File: src/rtl/serial_alu_ctrl.sv
// Multi-cycle 16-bit ALU controller. Add, subtract and packed nibble add run one
// nibble per cycle on a shared 4-bit slice; shifts run one bit per cycle.
module serial_alu_ctrl (
  input  logic        clk,
  input  logic        rst,
  input  logic        start,
  input  logic [2:0]  op,
  input  logic [15:0] a,
  input  logic [15:0] b,
  output logic        ready,
  output logic        done,
  output logic [15:0] result,
  output logic        ovfl,
  output logic        zero,
  output logic        err
);

  typedef enum logic [1:0] {StIdle, StNib, StShift, StDone} state_e;

  localparam logic [2:0] OpAdd  = 3'b000;
  localparam logic [2:0] OpSub  = 3'b001;
  localparam logic [2:0] OpPadd = 3'b010;
  localparam logic [2:0] OpSll  = 3'b011;
  localparam logic [2:0] OpSra  = 3'b100;

  state_e      state_q;
  logic [2:0]  op_q;
  logic [15:0] a_q;
  logic [15:0] b_q;
  logic [15:0] work_q;
  logic [1:0]  idx_q;
  logic [3:0]  cnt_q;
  logic        carry_q;
  logic        povf_q;

  logic [3:0]  a_nib;
  logic [3:0]  b_raw;
  logic [3:0]  b_nib;
  logic        cin;
  logic [4:0]  sum;
  logic        nib_ovf;
  logic [15:0] nib_result;
  logic        illegal_q;

  assign illegal_q = (op_q > OpSra);

  // Shared nibble slice; the index selects which 4 bits of A/B/result it works on.
  always_comb begin
    a_nib = a_q[{idx_q, 2'b00} +: 4];
    b_raw = b_q[{idx_q, 2'b00} +: 4];
    b_nib = (op_q == OpSub) ? ~b_raw : b_raw;
    if (op_q == OpPadd) begin
      cin = 1'b0;
    end else if (idx_q == 2'd0) begin
      cin = (op_q == OpSub);
    end else begin
      cin = carry_q;
    end
    sum     = {1'b0, a_nib} + {1'b0, b_nib} + {4'b0000, cin};
    nib_ovf = (a_nib[3] == b_nib[3]) && (sum[3] != a_nib[3]);
    nib_result = result;
    nib_result[{idx_q, 2'b00} +: 4] = sum[3:0];
  end

  always_ff @(posedge clk or posedge rst) begin
    if (rst) begin
      state_q <= StIdle;
      op_q    <= OpAdd;
      a_q     <= '0;
      b_q     <= '0;
      work_q  <= '0;
      idx_q   <= '0;
      cnt_q   <= '0;
      carry_q <= 1'b0;
      povf_q  <= 1'b0;
      ready   <= 1'b1;
      done    <= 1'b0;
      result  <= '0;
      ovfl    <= 1'b0;
      zero    <= 1'b0;
      err     <= 1'b0;
    end else begin
      done <= 1'b0;
      unique case (state_q)
        StIdle: begin
          if (start) begin
            op_q    <= op;
            a_q     <= a;
            b_q     <= b;
            work_q  <= a;
            idx_q   <= '0;
            cnt_q   <= (op == OpSll || op == OpSra) ? b[3:0] : 4'd0;
            carry_q <= 1'b0;
            povf_q  <= 1'b0;
            ready   <= 1'b0;
            // Illegal ops pass through SHIFT with a zero count to finish one edge later.
            state_q <= (op <= OpPadd) ? StNib : StShift;
          end
        end
        StNib: begin
          result  <= nib_result;
          carry_q <= sum[4];
          povf_q  <= povf_q | nib_ovf;
          idx_q   <= idx_q + 2'd1;
          if (idx_q == 2'd3) begin
            state_q <= StDone;
            done    <= 1'b1;
            zero    <= (nib_result == 16'h0000);
            err     <= 1'b0;
            ovfl    <= (op_q == OpPadd) ? (povf_q | nib_ovf) : nib_ovf;
          end
        end
        StShift: begin
          if (illegal_q) begin
            state_q <= StDone;
            done    <= 1'b1;
            result  <= '0;
            zero    <= 1'b1;
            err     <= 1'b1;
            ovfl    <= 1'b0;
          end else if (cnt_q == 4'd0) begin
            state_q <= StDone;
            done    <= 1'b1;
            result  <= work_q;
            zero    <= (work_q == 16'h0000);
            err     <= 1'b0;
            ovfl    <= 1'b0;
          end else begin
            cnt_q  <= cnt_q - 4'd1;
            work_q <= (op_q == OpSra) ? {work_q[15], work_q[15:1]} : {work_q[14:0], 1'b0};
          end
        end
        StDone: begin
          state_q <= StIdle;
          ready   <= 1'b1;
        end
        default: state_q <= StIdle;
      endcase
    end
  end

endmodule

File: config.mk
export PLATFORM = asap7
export DESIGN_NAME = serial_alu_ctrl
export DESIGN_NICKNAME = d
export VERILOG_FILES = /design/src/rtl/serial_alu_ctrl.sv
export SDC_FILE = /design/constraint.sdc
export NUM_CORES = 1
export LEC_CHECK = 0
export ABC_AREA = 0
export BUFFER_PORTS_ARGS = -buffer_cell BUFx2_ASAP7_75t_R
export CORE_ASPECT_RATIO = 0.6
export CORE_MARGIN = 2
export CORE_UTILIZATION = 55
export CORNER = TC
export CTS_CLUSTER_SIZE = 16
export DETAILED_ROUTE_END_ITERATION = 10
export GPL_TIMING_DRIVEN = 1
export PLACE_DENSITY = 0.82
export SYNTH_ARGS = -nofsm -noshare
export SYNTH_HDL_FRONTEND = slang
export SYNTH_SLANG_ARGS = --single-unit
File: constraint.sdc
# times in ps, capacitances in fF
create_clock -name clk -period 770 [get_ports clk]
set_input_delay 77 -clock clk [delete_from_list [all_inputs] [get_ports clk]]
set_output_delay 77 -clock clk [all_outputs]
set_load 2 [all_outputs]
File: asap7_excerpts/config.mk
# From asap7/config.mk (excerpt)
# A value set with ?= is a default, which the design's own settings replace.
export DONT_USE_CELLS          = *x1p*_ASAP7* *xp*_ASAP7*
export DONT_USE_CELLS          += SDF* ICG*
export IO_PLACER_H             ?= M4
export IO_PLACER_V             ?= M5
export PLACE_DENSITY ?= 0.60
export MIN_ROUTING_LAYER       ?= M2
export MIN_CLK_ROUTING_LAYER   ?= M4
export MAX_ROUTING_LAYER       ?= M7
File: asap7_excerpts/tech.lef
# From asap7/lef/asap7_tech_1x_201209.lef (excerpt)
LAYER M2
  TYPE ROUTING ;
  DIRECTION HORIZONTAL ;
  WIDTH 0.018 ;
  PITCH 0.045 0.036 ;
END M2
LAYER M3
  TYPE ROUTING ;
  DIRECTION VERTICAL ;
  PITCH 0.036 ;
  WIDTH 0.018 ;
END M3
LAYER M4
  TYPE ROUTING ;
  DIRECTION HORIZONTAL ;
  PITCH 0.048 ;
  WIDTH 0.024 ;
END M4
LAYER M5
  TYPE ROUTING ;
  DIRECTION VERTICAL ;
  PITCH 0.048 ;
  WIDTH 0.024 ;
END M5
LAYER M6
  TYPE ROUTING ;
  DIRECTION HORIZONTAL ;
  PITCH 0.064 ;
  WIDTH 0.032 ;
END M6
LAYER M7
  TYPE ROUTING ;
  DIRECTION VERTICAL ;
  PITCH 0.064 ;
  WIDTH 0.032 ;
  TYPE ROUTING ;
  DIRECTION VERTICAL ;
END M7
# From asap7/lef/asap7sc7p5t_28_R_1x_220121a.lef (excerpt)
SITE asap7sc7p5t
  CLASS CORE ;
  SIZE 0.054 BY 0.270 ;
END asap7sc7p5t
File: asap7_excerpts/setRC.tcl
# From asap7/setRC.tcl (excerpt)
# Resistance in kohm and capacitance in fF, per um of wire. Final timing uses extracted values instead.
set_layer_rc -layer M2 -resistance 4.62311E-02 -capacitance 1.84542E-01
set_layer_rc -layer M3 -resistance 3.63251E-02 -capacitance 1.53955E-01
set_layer_rc -layer M4 -resistance 2.03083E-02 -capacitance 1.89434E-01
set_layer_rc -layer M5 -resistance 1.93005E-02 -capacitance 1.71593E-01
set_layer_rc -layer M6 -resistance 1.18619E-02 -capacitance 1.76146E-01
set_layer_rc -layer M7 -resistance 1.25311E-02 -capacitance 1.47030E-01
set_wire_rc -signal -resistance 3.23151E-02 -capacitance 1.73323E-01
set_wire_rc -clock -resistance 5.13971E-02 -capacitance 1.44549E-01
File: asap7_excerpts/cells.lib
/* An excerpt, not the whole library; the values are those that the flow read. Cells: for some kinds
   of gate, the type with the most instances after synthesis of the first run. It also covers part
   of the worst setup path after layout of the first run. Delay tables are given for some arcs of
   that path. Where several tables fit an arc's edges, the slowest sets its delay; tables that set
   no delay on this path are left out. The other tables are samples, cut to their first index
   points. Units and nominal conditions, the same in each file, are given once. Other cells,
   attributes and tables are omitted. */
/* asap7/lib/NLDM/asap7sc7p5t_AO_RVT_TT_nldm_211120.lib.gz */
library (asap7sc7p5t_AO_RVT_TT_nldm_211120) {
  delay_model : table_lookup;
  capacitive_load_unit (1,ff);
  leakage_power_unit : "1pW";
  time_unit : "1ps";
  voltage_unit : "1V";
  nom_temperature : 25;
  nom_voltage : 0.7;
  operating_conditions (PVT_0P7V_25C) {
    process : 1;
    temperature : 25;
    voltage : 0.7;
  }
  lu_table_template (delay_template_7x7_x1) {
    variable_1 : input_net_transition;
    variable_2 : total_output_net_capacitance;
  }
  cell (AO21x1_ASAP7_75t_R) {
    area : 0.08748;
    leakage_power () {
      value : 121.333;
    }
    pin (Y) {
      direction : output;
      function : "(A1 * A2) + (B)";
      max_capacitance : 46.08;
    }
    pin (A1) {
      direction : input;
      capacitance : 0.556025;
    }
    pin (A2) {
      direction : input;
      capacitance : 0.57002;
    }
    pin (B) {
      direction : input;
      capacitance : 0.570737;
    }
  }
  cell (AO22x2_ASAP7_75t_R) {
    area : 0.1458;
    pin (Y) {
      direction : output;
      function : "(A1 * A2) + (B1 * B2)";
      max_capacitance : 92.16;
      timing () {
        related_pin : "B2";
        timing_sense : positive_unate;
        timing_type : combinational;
        when : "(!A1 * A2 * B1)";
        cell_rise (delay_template_7x7_x1) {
          index_1 ("5, 10, 20, 40, 80, 160, 320");
          index_2 ("1.44, 2.88, 5.76, 11.52, 23.04, 46.08, 92.16");
          values ( \
            "21.332, 25.1311, 31.6248, 43.4733, 66.4505, 112.105, 203.276", \
            "22.8768, 26.7289, 33.2076, 45.0468, 68.0914, 113.695, 204.912", \
            "26.0481, 29.8254, 36.3211, 48.1881, 71.1753, 116.843, 208.015", \
            "31.5161, 35.369, 41.9035, 53.7895, 76.794, 122.478, 213.65", \
            "38.8857, 42.8416, 49.4764, 61.54, 84.6945, 130.385, 221.528", \
            "48.8497, 53.0451, 59.9119, 71.9701, 95.1183, 141.161, 232.214", \
            "61.6485, 66.4994, 73.8214, 85.9958, 109.173, 154.89, 246.297" \
          );
        }
      }
    }
    pin (A1) {
      direction : input;
      capacitance : 0.510194;
    }
    pin (A2) {
      direction : input;
      capacitance : 0.558678;
    }
    pin (B1) {
      direction : input;
      capacitance : 0.546109;
    }
    pin (B2) {
      direction : input;
      capacitance : 0.584891;
    }
  }
}
/* asap7/lib/NLDM/asap7sc7p5t_OA_RVT_TT_nldm_211120.lib.gz */
library (asap7sc7p5t_OA_RVT_TT_nldm_211120) {
  lu_table_template (delay_template_7x7_x1) {
    variable_1 : input_net_transition;
    variable_2 : total_output_net_capacitance;
  }
  cell (OA21x2_ASAP7_75t_R) {
    area : 0.10206;
    leakage_power () {
      value : 177.822;
    }
    pin (Y) {
      direction : output;
      function : "(A1 * B) + (A2 * B)";
      max_capacitance : 92.16;
    }
    pin (A1) {
      direction : input;
      capacitance : 0.554684;
    }
    pin (A2) {
      direction : input;
      capacitance : 0.584891;
    }
    pin (B) {
      direction : input;
      capacitance : 0.572654;
    }
  }
  cell (OAI21x1_ASAP7_75t_R) {
    area : 0.11664;
    pin (Y) {
      direction : output;
      function : "(!A1 * !A2) + (!B)";
      max_capacitance : 46.08;
      timing () {
        related_pin : "A1";
        timing_sense : negative_unate;
        timing_type : combinational;
        cell_rise (delay_template_7x7_x1) {
          index_1 ("5, 10, 20, 40, 80, 160, 320");
          index_2 ("0.72, 1.44, 2.88, 5.76, 11.52, 23.04, 46.08");
          values ( \
            "10.3316, 13.1814, 18.8372, 30.0249, 52.3277, 96.8692, 185.869", \
            "11.8486, 14.727, 20.4185, 31.5702, 53.9106, 98.4307, 187.404", \
            "14.9952, 18.023, 23.7343, 34.8714, 57.1136, 101.681, 190.586", \
            "19.4931, 23.4895, 30.292, 41.7025, 63.7443, 108.134, 197.146", \
            "25.6414, 30.8957, 39.9554, 54.438, 77.4349, 121.961, 210.727", \
            "34.0132, 41.0289, 53.0984, 72.1754, 102.44, 149.52, 238.686", \
            "46.4748, 55.475, 71.1027, 96.6761, 136.315, 198.535, 293.891" \
          );
        }
      }
    }
    pin (A1) {
      direction : input;
      capacitance : 1.1124;
    }
    pin (A2) {
      direction : input;
      capacitance : 0.952497;
    }
    pin (B) {
      direction : input;
      capacitance : 1.25069;
    }
  }
}
/* asap7/lib/NLDM/asap7sc7p5t_SEQ_RVT_TT_nldm_220123.lib */
library (asap7sc7p5t_SEQ_RVT_TT_nldm_220123) {
  power_lut_template (passive_power_template_7x1) {
    variable_1 : input_transition_time;
  }
  cell (DFFASRHQNx1_ASAP7_75t_R) {
    area : 0.37908;
    leakage_power () {
      value : 288.555;
    }
    pin (QN) {
      direction : output;
      function : "IQN";
      max_capacitance : 46.08;
    }
    pin (CLK) {
      direction : input;
      capacitance : 0.462899;
      internal_power () {
        when : "(!D * !RESETN * !SETN * !QN)";
        rise_power (passive_power_template_7x1) {
          index_1 ("5, 10");
          values ( \
            "0.267014, 0.264108" \
          );
        }
      }
    }
    pin (D) {
      direction : input;
      capacitance : 0.561679;
    }
    pin (RESETN) {
      direction : input;
      capacitance : 0.73979;
    }
    pin (SETN) {
      direction : input;
      capacitance : 1.07945;
    }
    ff (IQN,IQNN) {
      clear : "!SETN";
      clocked_on : "CLK";
      next_state : "!D";
      preset : "!RESETN";
    }
  }
}
/* asap7/lib/NLDM/asap7sc7p5t_SIMPLE_RVT_TT_nldm_211120.lib.gz */
library (asap7sc7p5t_SIMPLE_RVT_TT_nldm_211120) {
  lu_table_template (delay_template_7x7_x1) {
    variable_1 : input_net_transition;
    variable_2 : total_output_net_capacitance;
  }
  cell (AND4x1_ASAP7_75t_R) {
    area : 0.10206;
    pin (Y) {
      direction : output;
      function : "(A * B * C * D)";
      max_capacitance : 46.08;
      timing () {
        related_pin : "D";
        timing_sense : positive_unate;
        timing_type : combinational;
        cell_rise (delay_template_7x7_x1) {
          index_1 ("5, 10, 20, 40, 80, 160, 320");
          index_2 ("0.72, 1.44, 2.88, 5.76, 11.52, 23.04, 46.08");
          values ( \
            "29.5886, 33.749, 40.7354, 53.0173, 76.1411, 121.677, 212.504", \
            "30.4969, 34.6569, 41.6379, 53.9234, 77.0467, 122.586, 213.414", \
            "32.0554, 36.2086, 43.1849, 55.4628, 78.6047, 124.145, 214.974", \
            "34.6562, 38.8643, 45.865, 58.1706, 81.3226, 126.866, 217.701", \
            "38.5655, 42.8539, 50.0161, 62.5208, 85.8363, 131.424, 222.226", \
            "44.3207, 48.7929, 56.1568, 68.806, 92.2608, 138.17, 229.015", \
            "52.2976, 57.1565, 64.9363, 77.9742, 101.703, 147.589, 238.849" \
          );
        }
      }
    }
    pin (A) {
      direction : input;
      capacitance : 0.59462;
    }
    pin (B) {
      direction : input;
      capacitance : 0.552521;
    }
    pin (C) {
      direction : input;
      capacitance : 0.549304;
    }
    pin (D) {
      direction : input;
      capacitance : 0.567779;
    }
  }
  cell (NAND2x1_ASAP7_75t_R) {
    area : 0.08748;
    leakage_power () {
      value : 91.2355;
    }
    pin (Y) {
      direction : output;
      function : "(!A) + (!B)";
      max_capacitance : 46.08;
    }
    pin (A) {
      direction : input;
      capacitance : 0.990183;
    }
    pin (B) {
      direction : input;
      capacitance : 0.990331;
    }
  }
}
# Cells and area after synthesis of the first run, for the excerpt's cell types
# lib_cell n area_um2
set synth_cell_usage {}
lappend synth_cell_usage {DFFASRHQNx1 82 31.085}
lappend synth_cell_usage {NAND2x1 62 5.424}
lappend synth_cell_usage {AO21x1 55 4.811}
lappend synth_cell_usage {OA21x2 48 4.899}
lappend synth_cell_usage {OAI21x1 7 0.816}
lappend synth_cell_usage {AND4x1 7 0.714}
lappend synth_cell_usage {AO22x2 1 0.146}
lappend synth_cell_usage {{types not in the excerpt (32)} 292 29.524}
lappend synth_cell_usage {{all cells} 554 77.420}

# Cell delays on the worst setup path of the routed design of the first run
# Extracted parasitics: loads include the wires, and delays are computed at the effective capacitance, not at the whole load.
dict set report layout_path_start {
  path_kind {register -> register}
  launch_clk_at_ps 65.4
}
# lib_cell arc edge_in_out wire_delay_in_ps in_slew_ps fanout load_fF arc_delay_ps t_out_ps
set layout_arcs {}
lappend layout_arcs {DFFASRHQNx1 {CLK to QN} {rise to rise} 0.0 28.2 1 0.72 58.7 124.1}
lappend layout_arcs {BUFx3 {A to Y} {rise to rise} 0.1 18.7 23 19.81 44.3 168.4}
lappend layout_arcs {INVx1 {A to Y} {rise to fall} 2.3 65.9 17 13.86 69.4 240.1}
lappend layout_arcs {OA211x2 {C to Y} {fall to fall} 2.2 107.1 1 0.67 69.4 311.7}
lappend layout_arcs {AO21x1 {B to Y} {fall to fall} 0.1 15.3 1 0.97 24.4 336.2}
lappend layout_arcs {XNOR2x2 {B to Y} {fall to fall} 0.1 12.5 1 2.05 29.5 365.7}
lappend layout_arcs {FAx1 {B to CON} {fall to rise} 0.1 14.4 2 4.30 51.7 417.6}
lappend layout_arcs {FAx1 {CI to CON} {rise to fall} 0.2 94.2 2 1.96 45.2 462.9}
lappend layout_arcs {OR3x1 {B to Y} {fall to fall} 0.2 53.9 2 1.60 42.1 505.1}
lappend layout_arcs {OA211x2 {C to Y} {fall to fall} 0.1 19.6 2 1.81 43.0 548.2}
lappend layout_arcs {OAI21x1 {A1 to Y} {fall to rise} 0.1 16.7 5 3.27 24.1 572.4}
lappend layout_arcs {AND4x1 {D to Y} {rise to rise} 0.2 38.4 1 0.86 35.3 607.9}
lappend layout_arcs {AO21x1 {B to Y} {rise to rise} 0.1 17.9 2 1.33 20.4 628.4}
lappend layout_arcs {AND5x1 {C to Y} {rise to rise} 0.1 17.2 1 0.89 41.6 670.1}
lappend layout_arcs {AND4x1 {D to Y} {rise to rise} 0.1 17.8 1 0.82 32.3 702.5}
lappend layout_arcs {AO22x2 {B2 to Y} {rise to rise} 0.1 15.5 1 0.65 22.5 725.1}
dict set report layout_capture {
  arrival_time_ps 725.1
  required_time_ps 818.1
  path_slack_ps 93.0
}

==> results of run 1 <==
-- state kept, by name (all words and copies together) (netlist names), 2 cells and up --
name / count
cnt_q: 4
work_q: 16
op_q: 3
state_q: 2
b_q: 16
result: 16
idx_q: 2
a_q: 16
-- critical path, stage by stage (launching register included) --
cell	delay, ps
DFFASRHQNx1	59
BUFx3	44
INVx1	69
OA211x2	69
AO21x1	24
XNOR2x2	29
FAx1	52
FAx1	45
OR3x1	42
OA211x2	43
OAI21x1	24
AND4x1	35
AO21x1	20
AND5x1	42
AND4x1	32
AO22x2	22
-- worst min-delay path by stage --
stage,slack (ps),start,to
detailed placement,60,err,err
global route,23,b[15],b_q[15]
floorplan,56,err,err
global placement,58,err,err
finish,29,b[13],b_q[13]
CTS,27,b[15],b_q[15]
-- final cells by class --
class | count | area (um2) | share of cell area (%)
Sequential cell | 82 | 31.08 | 35.85
Tie cell | 82 | 3.587 | 4.137
Tap cell | 66 | 1.925 | 2.220
Multi-Input combinational cell | 386 | 41.14 | 47.45
Inverter | 49 | 2.216 | 2.556
Clock inverter | 6 | 0.9914 | 1.143
Clock buffer | 10 | 1.094 | 1.261
Timing Repair Buffer | 63 | 4.666 | 5.381
-- cells in the final DEF, fill, tap and decap left out, types with 9 or more instances in the layout --
master	count
DFFASRHQNx1	82
TIEHIx1	82
NAND2x1	62
BUFx2	58
AO21x1	55
OA21x2	48
INVx1	46
AND2x2	34
OA211x2	32
AOI21x1	26
OR2x2	15
AND3x1	14
NOR2x1	10
OR3x1	9
AO211x2	9
AO32x1	9
BUFx4	9
-- per-layer routing --
layer,GRT usage [%],routed length [um]
M7,0,0
M5,2.150,58
M3,14.22,770
M4,4.517,320
M6,0,2
M2,21.17,674
-- stage by stage --
stage | instances | instance area [um2] | hold WS (ps) | power, mW | utilization [%]
2_1_floorplan | 635 | 80.96 | 55.70 | 0.8651 | -
3_3_place_gp | 728 | 84.62 | 58.13 | 0.9264 | 62.37
3_5_place_dp | 728 | 84.62 | 60.18 | 0.9366 | 62.37
4_1_cts | 744 | 86.71 | 27.14 | 1.014 | 63.91
5_1_grt | 744 | 86.71 | 23.36 | 1.056 | 63.91
6_report | 744 | 86.71 | 29.08 | 1.020 | 63.91
-- where the power goes --
part	internal, mW	switching (mW)	total [mW]
Sequential	0.218	0.0758	0.294
Clock	0.0300	0.0489	0.0788
Combinational	0.310	0.338	0.648
Total	0.558	0.463	1.02
-- logic make-up (layout without fill, tap and decap cells) --
| kind of cell | count (synthesis) | in the layout | share of synthesized area, % |
|---|---|---|---|
| AO/OA/AOI/OAI | 215 | 215 | 31.96 |
| AND/OR/NAND/NOR | 163 | 163 | 19.45 |
| buffers and inverters | 85 | 128 | 6.648 |
| flip-flops | 82 | 82 | 40.15 |
| XOR/XNOR | 5 | 5 | 1.036 |
| adder cells (fa/ha/maj) | 3 | 3 | 0.6968 |
| other | 1 | 82 | 0.05650 |
==> results.json, run 1 <==
{
  "reg2regPathDepth": 15,
  "post-synth-top-count-cell": "DFFASRHQNx1",
  "clockBufferDepth": 2,
  "cts_resized": 0,
  "synth.ff_latch_count": 82,
  "finalWorstSetupSlack_ps": 92.97,
  "n_fill_cell": 738,
  "vdd_drop_max_uv": 4776,
  "min_path_type": "in -> reg",
  "ys_top_cells_by_count": "82 x DFFASRHQNx1, 62 x NAND2x1, 55 x AO21x1",
  "vias_per_cell": 7.992,
  "postRouteAntennaNets": 0,
  "gr-total-overflow": 0,
  "setup_violations": 0,
  "syn_inst": 554,
  "grt_pass1_wl_um": 2781,
  "whs_path_depth": 2,
  "dieArea_um2": 254.8,
  "grt_use_total_pct": 8.483,
  "start_util_pct": 57.06,
  "num_io_pins": 59,
  "clock_latency_ps": 66,
  "routed-via-count": 5946,
  "synth-seq-area-share_pct": 40.15,
  "slew_headroom_pct": 25.51,
  "worst_setup_path_end_kind": "register",
  "post-cts-setup-buffers": 0,
  "start_kind": "register",
  "cts.sinks": 82,
  "clock_skew_ps": 5.415,
  "synth.area.top_cells": "DFFASRHQNx1 40%, NAND2x1 7.0%, OA21x2 6.3%",
  "grt_max_degree": 72,
  "cts-root-buf": "BUFx4",
  "max-cap-violations": 0,
  "r2r_slack_ps": 93,
  "tritoncts": "done",
  "r2r_start": "idx_q[0]",
  "worstMarginPinSlew_ps": 238.4,
  "drive_gt1_share_pct": 34.66,
  "yosysTopAreaCellShare_pct": 40.15,
  "required_ps": 818,
  "cts_hold_buf": 0,
  "netlist_area_um2": 77.42,
  "ys.flop_type": "DFFASRHQNx1",
  "leakagePower_nw": 56.31,
  "ys_warn_count": 1,
  "async_reset_ff_share_pct": 100.0,
  "startpoint": "idx_q[0]",
  "area_delta_synth_final_pct": 12.00,
  "htree_levels": 3,
  "firstDrtPassIters": 4,
  "portBuffers": 58,
  "drc": 0,
  "routed_wl_um": 1826,
  "drtIter0Drc": 255,
  "wl_per_cell_um": 2.454,
  "worstPathArrival_ps": 725,
  "critPathMaxFanout": 23,
  "max_freq_ghz": 1.477,
  "r2r-end": "zero",
  "fin_tns_setup_ps": 0,
  "core-area_um2": 135.7,
  "dp_slack_ps": 109.2,
  "die_h_um": 13.19,
  "p_per_area_nw_per_um2": 11770,
  "first_global_vias": 5172,
  "crit_end": "zero",
  "yosysUniqueCellTypes": 39,
  "fp.dieW_um": 19.32,
  "finalMaxSlewViolations": 0,
  "numCtsBuffers": 9,
  "final_nets": 713,
  "yosysTopAreaCell": "DFFASRHQNx1",
  "status": "finished, final reports clean",
  "clk_pin_slew_ps": 28,
  "path_class": "reg -> reg",
  "hold_violations": 0,
  "rows": 33,
  "routabilityCongestion": 0.6413,
  "post_synth.cell_area_avg_um2": 0.1397,
  "fin_crit_sh_pct": 87.93,
  "antenna-diode-count": 0,
  "period_minus_slack_ps": 677.0,
  "rsz0062_at_grt": "false",
  "hpwl_um": 1389
}
Power figures use the tool's default switching activity.
==> run 2, diff against run 1 <==
Settings changed: CORE_UTILIZATION 55 to 54, PLACE_DENSITY 0.82 to 0.83.
Clock period 770 ps to 560 ps, I/O delays scaled along.
==> run 2 against run 1 <==
  * Cell count is 2.8% higher
  * Combinational power up 47%
  * Global-route usage grew 0.12 points
  * Largest power group unchanged
  * Flip-flop and latch count unchanged
  * Via count grew 3.0%
  * Routed wire length rose by 3.5%
  * Utilization rose by 0.60 points
  * Total power increased by 43%
  * Highest routed layer is now M5
  * Sequential power rose by 35%
==> results.json, run 2 (same netlist as run 1, synthesis figures left out) <==
{
  "min_path_type": "in -> reg",
  "max-cap-violations": 0,
  "cts_resized": 0,
  "finish.utilization_pct": 64.51,
  "portBuffers": 58,
  "dr.max_layer_used": "M5",
  "start_util_pct": 56.46,
  "wl_m2_um": 689,
  "routed-via-count": 6125,
  "antenna-diode-count": 0,
  "path_cells": "NAND2x1 > OA211x2 > AO21x1 > XNOR2x2 > FAx1 > FAx1 > BUFx3 > OAI21x1 > OA211x2 > OAI21x1 > AND3x1 > OA22x2 > AND5x1 > AND4x1 > AO22x2",
  "r2r-end": "zero",
  "hold_end": "b_q[15]",
  "worst_setup_path_end_kind": "register",
  "slew_headroom_pct": 19.14,
  "crit_buf_inv": 1,
  "drtIter0Drc": 233,
  "postRouteAntennaNets": 0,
  "route.m4.wl_um": 328,
  "firstDrtPassIters": 4,
  "hold_violations": 0,
  "required_ps": 611,
  "grt_max_degree": 72,
  "first_global_vias": 5362,
  "fin_crit_sh_pct": 97.73,
  "rows": 33,
  "htree_levels": 3,
  "critPathMaxFanout": 8,
  "final_cell_mix": "82 x DFFASRHQNx1, 82 x TIEHIx1, 62 x NAND2x1",
  "cp.depth": 15,
  "r2r_start": "idx_q[1]",
  "worstPathArrival_ps": 598,
  "place_area_um2": 85.72,
  "clock_latency_ps": 69,
  "gr-total-overflow": 0,
  "core-area_um2": 137.1,
  "whs_path_depth": 2,
  "r2r_slack_ps": 13,
  "grt_pass1_wl_um": 2913,
  "drive_gt1_share_pct": 36.77,
  "area_delta_synth_final_pct": 14.26,
  "p_per_area_nw_per_um2": 16480,
  "clk_pin_slew_ps": 32,
  "final_nets": 734,
  "drc": 0,
  "clockBufferDepth": 2,
  "vias_per_cell": 8.007,
  "cts.sinks": 82,
  "worstMarginPinSlew_ps": 258.8,
  "cp_slowest_cell": "DFFASRHQNx1",
  "leakagePower_nw": 59.01,
  "die_h_um": 13.28,
  "path_delay_family": "compound AO/OA/AOI/OAI gates",
  "vdd_drop_max_uv": 6265,
  "period_minus_slack_ps": 547.3,
  "reg2regPathDepth": 15,
  "finalMaxSlewViolations": 0,
  "start_kind": "register",
  "wl_per_cell_um": 2.469,
  "max_freq_ghz": 1.827,
  "routed_wl_um": 1889,
  "routabilityCongestion": 0.6414,
  "cts_hold_buf": 0,
  "wl_m3_um": 826,
  "path_class": "reg -> reg",
  "hpwl_um": 1446,
  "status": "finished, final reports clean",
  "final_cell_area_um2": 88.46,
  "whs_ps": 4.437,
  "critical_path.max_stage_delay_ps": 97,
  "numCtsBuffers": 9,
  "num_io_pins": 59,
  "cts-root-buf": "BUFx4",
  "fp.dieW_um": 19.46,
  "p_total_mw": 1.458,
  "hp-start": "b[15]",
  "dieArea_um2": 258.3,
  "grt_use_total_pct": 8.606,
  "tritoncts": "done",
  "clock_skew_ps": 5.737,
  "setup_violations": 0,
  "n_fill_cell": 719
}
run 2: changes by cell type in the layout (fill, tap and decap cells not counted), sizes merged:
cell	previous run	this run
CKINVDC	2	1
BUF	73	93
INV	53	55
run 2: timing repair:
item | CTS | global route
endpoints found under the setup margin | 0 | 1
setup buffers | 0 | 10
endpoints found under the hold margin | 0 | 0
run 2: worst max path at each step:
stage,startpoint,end,slack (ps)
global placement,idx_q[1],zero,19
finish,idx_q[1],zero,13
floorplan,idx_q[1],zero,-23
detailed placement,idx_q[1],zero,9
CTS,idx_q[1],zero,3
global route,idx_q[1],zero,-0.8
run 2: per-layer routing:
layer | vias to the layer above | GRT usage [%]
M7 | - | 0
M6 | 0 | 0
M5 | 0 | 1.808
M4 | 48 | 3.507
M3 | 587 | 14.90
M2 | 3354 | 22.06
M1 | 2136 | -
run 2: power by group:
| part | leakage [nW] | internal (mW) | switching (mW) |
|---|---|---|---|
| Combinational | 42.1 | 0.465 | 0.488 |
| Clock | 2.01 | 0.0372 | 0.0721 |
| Sequential | 14.9 | 0.299 | 0.0965 |
run 2: stage by stage:
step / cells / setup WS [ps] / TNS, ps
global placement: 739 / 18.99 / 0
finish: 765 / 12.72 / 0
global route: 765 / -0.7724 / -0.7724
detailed placement: 739 / 9.163 / 0
floorplan: 635 / -22.85 / -22.85
CTS: 755 / 2.911 / 0
run 2: layout make-up:
type                       instances  area (um2)  share of cell area [%]
clock inverter                     7      0.9477                   1.071
tap                               66       1.925                   2.176
tie                               82       3.587                   4.055
timing repair buffer              84       6.619                   7.483
sequential                        82       31.08                   35.14
multi-input combinational        386       41.14                   46.51
clock buffer                       9      0.9185                   1.038
inverter                          49       2.231                   2.522
==> run 3, diff against run 2 <==
--- a/config.mk
+++ b/config.mk
@@ -19,2 +19,3 @@
 export SYNTH_HDL_FRONTEND = slang
 export SYNTH_SLANG_ARGS = --single-unit
+export TNS_END_PERCENT = 50
==> constraint.sdc (replaced) <==
# times in ps, capacitances in fF
create_clock -name clk -period 560 [get_ports clk]
set_input_delay 112 -clock clk [delete_from_list [all_inputs] [get_ports clk]]
set_output_delay 112 -clock clk [all_outputs]
set_load 2 [all_outputs]
==> run 3 against run 2 <==
  * Non-clock buffer count down 9
  * Register-to-register slack improved by 4 ps
  * Sequential power about the same
  * Combinational power fell by 2.7%
  * Sequential share of layout area is 0.17 points higher
  * Die area did not move
  * Worst hold slack better by 54 ps
  * Fmax up 0.67%
  * Largest cell class unchanged
==> results.json, run 3 (same netlist as run 1, synthesis figures left out) <==
{
  "r2r_slack_ps": 16,
  "cts-root-buf": "BUFx4",
  "max_freq_ghz": 1.840,
  "core-area_um2": 137.1,
  "wl_per_cell_um": 2.433,
  "hold_violations": 0,
  "hpwl_um": 1435,
  "antenna-diode-count": 0,
  "dieArea_um2": 258.3,
  "setup_violations": 0,
  "worst_setup_path_end_kind": "register",
  "cts_hold_buf": 0,
  "clk_pin_slew_ps": 29,
  "clockBufferDepth": 2,
  "routabilityCongestion": 0.6503,
  "gr-total-overflow": 0,
  "fp.dieW_um": 19.46,
  "slew_headroom_pct": 24.99,
  "grt_pass1_wl_um": 2852,
  "drtIter0Drc": 238,
  "numCtsBuffers": 9,
  "n_fill_cell": 744,
  "whs_path_depth": 1,
  "num_io_pins": 59,
  "fin_crit_sh_pct": 97.07,
  "die_h_um": 13.28,
  "htree_levels": 3,
  "worstPathArrival_ps": 594,
  "clock_skew_ps": 5.514,
  "max-cap-violations": 0,
  "first_global_vias": 5157,
  "cts.sinks": 82,
  "rows": 33,
  "routed_wl_um": 1839,
  "firstDrtPassIters": 4,
  "status": "finished, final reports clean",
  "grt_use_total_pct": 8.483,
  "routed-via-count": 5967,
  "required_ps": 610,
  "min_path_type": "reg -> reg",
  "start_kind": "register",
  "clock_latency_ps": 68,
  "leakagePower_nw": 58.21,
  "final_cell_mix": "82 x DFFASRHQNx1, 82 x TIEHIx1, 62 x NAND2x1",
  "p_total_mw": 1.431,
  "drive_gt1_share_pct": 35.94,
  "multi_input_area_um2": 41.14,
  "critPathMaxFanout": 10,
  "hold_end": "err",
  "area_delta_synth_final_pct": 13.69,
  "seq_area_um2": 31.08,
  "hp-start": "err",
  "tritoncts": "done",
  "postRouteAntennaNets": 0,
  "worstMarginPinSlew_ps": 240.0,
  "path_class": "reg -> reg",
  "final_nets": 725,
  "rsz0062_at_grt": "false",
  "p_per_area_nw_per_um2": 16260,
  "fin_cells": 756,
  "grt_max_degree": 72,
  "dp_cells": 739,
  "place_area_um2": 85.77,
  "finalMaxSlewViolations": 0,
  "portBuffers": 58,
  "reg2regPathDepth": 14,
  "final_cell_area_um2": 88.02,
  "drc": 0,
  "vdd_drop_max_uv": 5777,
  "period_minus_slack_ps": 543.6,
  "vias_per_cell": 7.893,
  "r2r-end": "zero",
  "fin_tns_setup_ps": 0,
  "start_util_pct": 56.46,
  "r2r_start": "idx_q[0]"
}
## run 3: timing repair
| action | in CTS | in global routing |
|---|---|---|
| endpoints found under the setup margin | 1 | 0 |
| resized for setup | 0 | 0 |
| setup buffers | 1 | 0 |
## run 3: cell type report
type | instances | share of cell area [%]
repair buffers | 75 | 6.758
multi-input cells | 386 | 46.75
tie cells | 82 | 4.075
inverters | 49 | 2.534
flip-flops and latches | 82 | 35.32
well taps | 66 | 2.187
clock buffers | 9 | 1.044
clock inverters | 7 | 1.342
## run 3: through the flow
stage / util [%] / hold WS (ps) / setup WS [ps]
2_1_floorplan: - / 55.70 / -22.85
3_3_place_gp: 62.55 / 58.61 / 17.04
3_5_place_dp: 62.55 / 58.96 / 5.394
4_1_cts: 64.19 / 57.93 / 21.04
5_1_grt: 64.19 / 58.04 / 4.485
6_report: 64.19 / 58.56 / 16.38
## run 3: worst max-delay path by stage
stage / start / endpoint / slack (ps)
floorplan: idx_q[1] / zero / -23
global placement: idx_q[1] / zero / 17
detailed placement: idx_q[1] / zero / 5
CTS: idx_q[0] / zero / 21
global route: idx_q[0] / zero / 4
finish: idx_q[0] / zero / 16
## run 3: critical path, cell delays in order (launching register included)
cell and delay [ps]:
DFFASRHQNx1 71, INVx2 27, OA211x2 44, AO21x1 24
XNOR2x2 32, FAx1 29, FAx1 65, INVx1 28
AND3x1 30, AO21x1 17, AND4x1 28, AND5x1 42
AND5x1 37, AND4x1 29, AO22x2 22
## run 3: where the power goes
group          internal [mW]  switching [mW]
logic                  0.445           0.481
registers              0.299          0.0945
clock network         0.0376          0.0732
total                  0.782           0.649
## run 3: routing by layer
| layer | track usage, % | routed length, um | up-vias |
|---|---|---|---|
| M7 | 0 | 0 | - |
| M6 | 0 | 0 | 0 |
| M5 | 1.637 | 46 | 2 |
| M4 | 3.197 | 319 | 51 |
| M3 | 14.48 | 781 | 595 |
| M2 | 22.34 | 690 | 3201 |
| M1 | - | - | 2118 |
